### src/rtl/wb_rr_arb4.sv
// Four-way round-robin arbiter with a one-entry registered output.
// It drives the select of the downstream 4:1 data mux and holds one transfer.
module wb_rr_arb4 #(
    parameter int WIDTH = 32
) (
    input  logic               clk,
    input  logic               reset,
    input  logic [3:0]         in_valid,
    input  logic [4*WIDTH-1:0] in_data,
    output logic [3:0]         in_ready,
    output logic               out_valid,
    output logic [WIDTH-1:0]   out_data,
    output logic [1:0]         out_src,
    input  logic               out_ready
);

    logic [1:0]       ptr_p1;
    logic             vld_p1;
    logic [WIDTH-1:0] data_p1;
    logic [1:0]       src_p1;

    logic             load_en;
    logic             gnt_vld;
    logic [1:0]       gnt;
    logic             xfer;
    logic [WIDTH-1:0] mux_data;

    // Returns {found, index} of the first set request at or after base, wrapping.
    function automatic logic [2:0] rr_pick(input logic [3:0] req, input logic [1:0] base);
        logic [2:0] r;
        logic [1:0] idx;
        r = 3'b000;
        for (int k = 3; k >= 0; k--) begin
            idx = base + 2'(k);
            if (req[idx]) begin
                r = {1'b1, idx};
            end
        end
        return r;
    endfunction

    always_comb begin
        load_en        = !vld_p1 || out_ready;
        {gnt_vld, gnt} = rr_pick(in_valid, ptr_p1);
        xfer           = !reset && load_en && gnt_vld;
    end

    always_comb begin
        in_ready = 4'b0000;
        if (xfer) begin
            in_ready[gnt] = 1'b1;
        end
    end

    always_comb begin
        case (gnt)
            2'd0:    mux_data = in_data[0*WIDTH +: WIDTH];
            2'd1:    mux_data = in_data[1*WIDTH +: WIDTH];
            2'd2:    mux_data = in_data[2*WIDTH +: WIDTH];
            default: mux_data = in_data[3*WIDTH +: WIDTH];
        endcase
    end

    // Stage p1: output register and priority pointer
    always_ff @(posedge clk) begin
        if (reset) begin
            vld_p1  <= 1'b0;
            data_p1 <= '0;
            src_p1  <= 2'd0;
            ptr_p1  <= 2'd0;
        end else if (load_en) begin
            if (xfer) begin
                vld_p1  <= 1'b1;
                data_p1 <= mux_data;
                src_p1  <= gnt;
                ptr_p1  <= gnt + 2'd1;
            end else begin
                vld_p1  <= 1'b0;
            end
        end
    end

    assign out_valid = vld_p1;
    assign out_data  = data_p1;
    assign out_src   = src_p1;

endmodule
### config.mk
export PLATFORM = asap7
export DESIGN_NAME = wb_rr_arb4
export DESIGN_NICKNAME = d
export VERILOG_FILES = /design/src/rtl/wb_rr_arb4.sv
export SDC_FILE = /design/constraint.sdc
export NUM_CORES = 1
export LEC_CHECK = 0
export BUFFER_PORTS_ARGS = -buffer_cell BUFx3_ASAP7_75t_R
export CAP_MARGIN = 10
export CORE_ASPECT_RATIO = 1.2
export CORE_MARGIN = 1.5
export CORE_UTILIZATION = 44
export CORNER = TC
export CTS_CLUSTER_SIZE = 30
export DETAILED_ROUTE_END_ITERATION = 10
export PLACE_DENSITY = 0.89
export SETUP_SLACK_MARGIN = 40.0
export SYNTH_ARGS = -nofsm -noshare
export SYNTH_HDL_FRONTEND = slang
export SYNTH_SLANG_ARGS = --single-unit
### constraint.sdc
# times in ps, capacitances in fF
create_clock -name clk -period 255 [get_ports clk]
set_input_delay 51 -clock clk [delete_from_list [all_inputs] [get_ports clk]]
set_output_delay 51 -clock clk [all_outputs]
set_load 1 [all_outputs]
# Word level (Yosys, flattened, before mapping)
# Cells that the tools add are included.
[word_totals]
out_inout_bits = 39
regBits = 37
in_bits = 135
[classes]
order_cmp = 6
reduce_logical = 8
eq_ne = 2
muxes = 17
add_sub_neg = 4
[ops]
columns = ["operator", "n"]
rows = [
  ["32-bit case mux with 3 select lines", 1],
  ["2-bit by 3-bit less-than comparator with 1-bit output (second input constant)", 5],
  ["3-bit 2-to-1 mux", 4],
  ["1-bit binary-select mux with 2-bit select", 4],
  ["1-bit 2-to-1 mux", 6],
  ["2-bit by 1-bit adder with 2-bit output (second input constant)", 2],
  ["2-bit adder (second input constant)", 2],
  ["4-bit 2-to-1 mux", 1],
  ["1-bit logical AND", 3],
  ["1-bit demux with 2-bit select", 1],
  ["2-bit by 1-bit equality test with 1-bit output (second input constant)", 1],
  ["2-bit equality test (second input constant)", 1],
  ["2-bit by 1-bit >= comparator with 1-bit output (second input constant)", 1],
  ["1-bit logical NOT", 2],
  ["2-bit logical NOT", 1],
  ["2-bit AND reduction", 1],
  ["1-bit logical OR", 1],
]

# Depth between registers and ports, before layout
# Gate-level depths: netlist (run 1).
[logic_depth]
ltp_word = 12
mapped_depth = 9

# Worst setup path before layout (run 1)
# No wires, ideal clock.
[synth_path]
path_type = "register to output"
startpoint = "reg ptr_p1[1]"
endpoint = "out in_ready[1]"
path_stages_with_launch = 8
t_arrival_ps = 238.8
n_path_buf = 3
slack_ps = -34.8
cell_sequence = "DFFHQNx1 AND3x1 AO221x1 BUFx3 OR3x1 BUFx6f BUFx6f AND2x2"
[synth_via]
elab_chain_cells = 12
[synth_lines]
columns = ["element", "line", "source"]
rows = [
  ["from (decl)", "17", "logic [1:0] ptr_p1;"],
  ["from (signal assigned)", "76", "ptr_p1 <= gnt + 2'd1;"],
  ["2-bit adder", "34", "idx = base + 2'(k);"],
  ["1-bit binary-select mux with 2-bit select", "35", "if (req[idx]) begin"],
  ["1-bit 2-to-1 mux (implied by the code)", "35", ""],
  ["3-bit 2-to-1 mux (3 in a row)", "35", ""],
  ["3-bit 2-to-1 mux (*)", "35", ""],
  ["2-bit by 3-bit less-than comparator with 1-bit output (implied by the code) or 2-bit by 1-bit >= comparator with 1-bit output (tied branches)", "51", "in_ready[gnt] = 1'b1;"],
  ["1-bit logical AND (implied by the code)", "51", ""],
  ["1-bit 2-to-1 mux (implied by the code)", "51", ""],
  ["1-bit demux with 2-bit select", "51", ""],
  ["4-bit 2-to-1 mux (*)", "50", "if (xfer) begin"],
  ["to (decl)", "10", "output logic [3:0] in_ready,"],
]
# Mark *: on every way between the ends. The rest lies on a longest branch, timed or not. The select of a mux whose other input is x is not followed.

# Worst setup path after layout (run 1)
[layout_path]
startpoint = "reg ptr_p1[1]"
endpoint = "out in_ready[0]"
# Same word-level chain as after synthesis.

==> results of run 1 <==
cells in the mapped netlist, drive strengths merged:
| cell type | number |
|---|---|
| AOI211 | 1 |
| AND2 | 4 |
| BUF | 48 |
| AND3 | 5 |
| NAND2 | 2 |
| AO221 | 33 |
| AND4 | 1 |
| AOI221 | 2 |
| XNOR2 | 1 |
| OA211 | 66 |
| OA31 | 32 |
| OR4 | 1 |
| AO21 | 37 |
| OR3 | 1 |
| OAI21 | 1 |
| DFFHQN | 37 |
| OR2 | 2 |
| OA21 | 33 |
| INV | 43 |
| AOI21 | 3 |
registers in the layout, summed over array words and instances, names as in the netlist:
register / cells
out_data: 32
out_src: 2
out_valid: 1
ptr_p1: 2
cell families after synthesis:
| group | Yosys count | synth area share, % |
|---|---|---|
| compound gates | 208 | 59.8 |
| xor+xnor | 1 | 0.385 |
| buf+inv | 91 | 12.8 |
| flops | 37 | 23.8 |
| simple gates | 16 | 3.18 |
power by group:
group	switching, W	leakage, nW	internal, W
logic	0.000149	62.9	0.000236
clock network	0.0000638	1.17	0.0000615
registers	0.00000789	8.37	0.000209
stage by stage:
stage	cell area, um^2	instances
3_3_place_gp	63.3	593
3_5_place_dp	63.3	593
2_1_floorplan	46.0	353
4_1_cts	68.8	625
5_1_grt	70.5	632
6_report	70.5	632
worst max path at each step:
stage	start	to	cells after the start
floorplan	ptr_p1[1]$_SDFFE_PP0P_	in_ready[1]	7
global placement	in_valid[2]	out_data[28]$_SDFFE_PP0P_	7
detailed placement	in_valid[3]	out_data[16]$_SDFFE_PP0P_	7
CTS	ptr_p1[1]$_SDFFE_PP0P_	in_ready[0]	5
global route	ptr_p1[1]$_SDFFE_PP0P_	in_ready[3]	6
finish	ptr_p1[1]$_SDFFE_PP0P_	in_ready[0]	5
timing repair:
action / in CTS / in global routing
setup endpoints to repair: 40 / 40
setup buffers: 14 / 3
resized for setup: 44 / 17
pin swaps: 8 / 15
cloned: 10 / 4
layer usage:
layer	GRT usage, %	vias up
M7	0	-
M6	0	0
M5	7.23	0
M4	3.60	129
M3	22.5	443
M2	19.0	2414
M1	-	1749
critical path, delay by kind of cell (launching register included):
kind                   cells  cell delay (ps)
buffers and inverters      1               19
flip-flops                 1               67
AO/OA/AOI/OAI              1               37
AND/OR/NAND/NOR            3               87
layout make-up:
class,count,area share [%]
clock buffer,7,1.18
multi-input combinational,225,41.1
timing repair buffer,239,36.3
inverter,43,2.67
tap,80,3.31
sequential,37,15.3
clock inverter,1,0.145
==> results.json, run 1 <==
{
  "ff_latch_area_um2": 10.8,
  "reg2reg_depth": 10,
  "yosys-top-cells-area": "DFFHQNx1 (24%), OA211x2 (17%), OA31x2 (15%)",
  "final-setup-viol-count": 39,
  "r2r_slack_ps": -46,
  "slowest_stage": "DFFHQNx1",
  "syn-num-nets": 488,
  "grt_start_max_net_pins": 33,
  "dieArea_um2": 173,
  "max_freq_mhz": 3140,
  "grt_pass1_wl_um": 2370,
  "vias": 4735,
  "io_buffers": 173,
  "post-dp-hpwl_um": 1150,
  "end_kind": "primary output",
  "slew_headroom_pct": 83.7,
  "viasPerCell": 7.49,
  "multiInputGateArea_um2": 29.0,
  "hold_start": "reset",
  "ys_warn_count": 1,
  "rsz0062_at_grt": "yes",
  "r2r-end": "out_data[7]$_SDFFE_PP0P_",
  "io_pins": 174,
  "yosysSeqAreaShare_pct": 23.8,
  "clk_pin_slew_ps": 24,
  "route.m3.wl_um": 771,
  "antennaDiodeCount": 0,
  "h-tree-depth": 2,
  "syn-cell-area_um2": 45.4,
  "yosysTopAreaCell": "DFFHQNx1",
  "worst_pin_slew_ps": 52.0,
  "finalWorstSetupSlack_ps": -63.2,
  "final_common_cell": "BUFx3",
  "clk_latency_ps": 56,
  "initial_core_util_pct": 45.5,
  "ys_ff_latch": 37,
  "clock_path_buffers": 2,
  "drt_iter0_drc": 192,
  "arrival_ps": 267,
  "nets": 686,
  "status": "finished with violations",
  "cts_tree": "done",
  "routabilityCongestion": 0.549,
  "timing.hold.ws_ps": 18.6,
  "wl_um": 1640,
  "cts.sinks": 37,
  "slew_violations": 0,
  "holdPathStages": 3,
  "reg2reg_from": "ptr_p1[1]$_SDFFE_PP0P_",
  "ant_nets": 0,
  "vdd.ir_drop.worst_uv": 3730,
  "maxCapViolCount": 0,
  "synth_top_area_share_pct": 23.8,
  "die-height_um": 14.1,
  "fill_cells": 473,
  "cp_max_fo": 5,
  "avgRoutedWirePerCell_um": 2.59,
  "coreArea_um2": 99.7,
  "violations": "negative setup slack",
  "routed.top_layer": "M5",
  "crit_required_ps": 204,
  "yosysUniqueCellTypes": 24,
  "drive_gt1_share_pct": 70.5,
  "fin_util_pct": 70.7,
  "wl_m4_um": 198,
  "synth.avg_cell_area_um2": 0.129,
  "path_class": "register to primary output",
  "route.detailed.drc": 0,
  "die_width_um": 12.3,
  "grt_overflow": 0,
  "leakage_nw": 72.5,
  "path_cells": "AND3x1 -> AO221x2 -> OR3x2 -> AND3x1 -> BUFx3",
  "slowest_delay_ps": 67,
  "skew_ps": 2.82,
  "grt_pass1_vias": 4599,
  "crit_path_start_kind": "register",
  "final_cell_mix": "BUFx3 (196), OA211x2 (66), INVx1 (43)",
  "root_buffer": "BUFx4",
  "cp_common_cell": "AND3x1",
  "postSynthCellCount": 353,
  "place_ws_ps": -27.1,
  "power_w": 0.000727,
  "hold_class": "primary input to register",
  "area_delta_synth_final_pct": 55.3,
  "fin_crit_ps": 318,
  "setup_tns_ps": -1499,
  "cellPowerDensity_nw_per_um2": 10300,
  "rows": 40,
  "groute.usage.overall_pct": 10.7,
  "hold_end": "out_valid$_SDFFE_PP0P_",
  "first_pass_iters": 4,
  "hold_viol": 0,
  "cts-hold-fix-buffers": 0,
  "m2Wirelength_um": 474,
  "fin_crit_sh_pct": 125,
  "numCtsBuffers": 5
}
Power figures use the tool's default switching activity.
==> run 2, diff against run 1 <==
Settings changed: CORE_UTILIZATION 44 to 49, PLACE_DENSITY 0.89 to 0.94.
Clock period 255 ps to 310 ps, I/O delays scaled along.
==> results.json, run 2 (synthesis results as in run 1) <==
{
  "status": "finished with violations",
  "violations": "negative setup slack",
  "antennaDiodeCount": 0,
  "cp_max_fo": 4,
  "grt.m2_usage_pct": 19.8,
  "viasPerCell": 7.70,
  "numCtsBuffers": 5,
  "swShare_pct": 31.2,
  "skew_ps": 4.46,
  "multiInputGateArea_um2": 29.0,
  "grt_busiest_layer": "M3",
  "route.detailed.drc": 0,
  "die-height_um": 13.5,
  "clock_path_buffers": 2,
  "crit_path_start_kind": "register",
  "slew_headroom_pct": 74.0,
  "end_kind": "primary output",
  "first_pass_iters": 4,
  "nets": 652,
  "ant_nets": 0,
  "initial_core_util_pct": 50.6,
  "finalWorstSetupSlack_ps": -16.0,
  "post-dp-hpwl_um": 1120,
  "grt_start_max_net_pins": 40,
  "hold_class": "primary input to register",
  "layout.cells.non_filler": 593,
  "path_class": "register to primary output",
  "p_seq_share_pct": 34.1,
  "setup_tns_ps": -55.0,
  "dp.cells": 573,
  "maxCapViolCount": 0,
  "design_area_um2": 64.3,
  "final_common_cell": "BUFx3",
  "use_m4_pct": 3.63,
  "crit_required_ps": 248,
  "arrival_ps": 264,
  "combinationalPowerShare_pct": 52.1,
  "dieArea_um2": 160,
  "cts_tree": "done",
  "placed_area_um2": 60.9,
  "drt_iter0_drc": 161,
  "fin_crit_ps": 326,
  "grt_overflow": 0,
  "ff_latch_area_um2": 10.8,
  "hold_viol": 0,
  "rsz0062_at_grt": "yes",
  "fin_crit_sh_pct": 105,
  "grt_pass1_vias": 4399,
  "rows": 38,
  "slew_violations": 0,
  "die_width_um": 11.8,
  "clk_pin_slew_ps": 34,
  "area_delta_synth_final_pct": 41.6,
  "final-setup-viol-count": 4,
  "clkPwrFrac_pct": 13.7,
  "drive_gt1_share_pct": 68.3,
  "groute.usage.overall_pct": 10.7,
  "io_buffers": 173,
  "fill_cells": 480,
  "io_pins": 174,
  "vdd.ir_drop.worst_uv": 2890,
  "avgRoutedWirePerCell_um": 2.45,
  "power_w": 0.000523,
  "h-tree-depth": 2,
  "root_buffer": "BUFx2",
  "grt_pass1_wl_um": 2190,
  "worst_pin_slew_ps": 83.2,
  "vias": 4569,
  "routabilityCongestion": 0.548,
  "p_int_w": 0.000360,
  "p_sw_w": 0.000163,
  "wl_um": 1450,
  "clk_latency_ps": 53,
  "largest_reg_flops": 32,
  "final_cell_mix": "BUFx3 (188), OA211x2 (66), INVx1 (43)",
  "timing.hold.ws_ps": 16.2,
  "max_freq_mhz": 3070,
  "r2r_slack_ps": 7,
  "cellPowerDensity_nw_per_um2": 8140,
  "cts.sinks": 37,
  "cts-hold-fix-buffers": 0,
  "leakage_nw": 61.0,
  "use_m3_pct": 21.9,
  "coreArea_um2": 89.8
}
[run 2: final timing paths]
check | from | endpoint | cells after the start
hold / removal | reset | out_valid$_SDFFE_PP0P_ | 2
setup / recovery | ptr_p1[1]$_SDFFE_PP0P_ | in_ready[1] | 5
setup reg to reg | ptr_p1[1]$_SDFFE_PP0P_ | out_data[15]$_SDFFE_PP0P_ | 9
hold reg to reg | out_src[1]$_SDFFE_PP0P_ | out_src[1]$_SDFFE_PP0P_ | 2
[run 2: what timing repair did]
item,4_1_cts,5_1_grt
setup buffers,8,1
cloned,3,1
pin swaps,8,3
setup endpoints to repair,37,37
gates resized for setup,24,12
[run 2: metrics by stage]
step / util [%] / setup slack (ps)
after global routing: 71.6 / -23.6
after CTS: 70.5 / -16.5
final: 71.6 / -16.0
after floorplan: - / 10.2
after global placement: 67.8 / 14.4
after detailed placement: 67.8 / 13.1
[run 2: cell type report]
class                   count  area share [%]
repair buffers            205            30.9
clock buffers               7           0.862
well taps                  76            3.45
flip-flops and latches     37            16.8
multi-input cells         225            45.1
inverters                  43            2.93
[run 2: power by group through the flow]
| stage | logic [W] | registers [W] | clock network [W] |
|---|---|---|---|
| global placement | 0.000239 | 0.000185 | 0 |
| finish | 0.000273 | 0.000179 | 0.0000720 |
| CTS | 0.000261 | 0.000179 | 0.0000723 |
| detailed placement | 0.000243 | 0.000185 | 0 |
| floorplan | 0.000168 | 0.000184 | 0 |
| global route | 0.000284 | 0.000179 | 0.0000756 |
[run 2: per-layer routing]
layer / part of all wire [%] / wire length, um
M5: 12 / 171
M2: 28 / 402
M6: 0 / 0
M7: 0 / 0
M3: 48 / 695
M4: 13 / 183
[run 2: critical path, cell delays in order, from the launching register on]
cell and delay [ps]:
DFFHQNx2 73, AND3x1 22, AO221x2 37, OR3x1 36, AND2x2 24, BUFx3 17
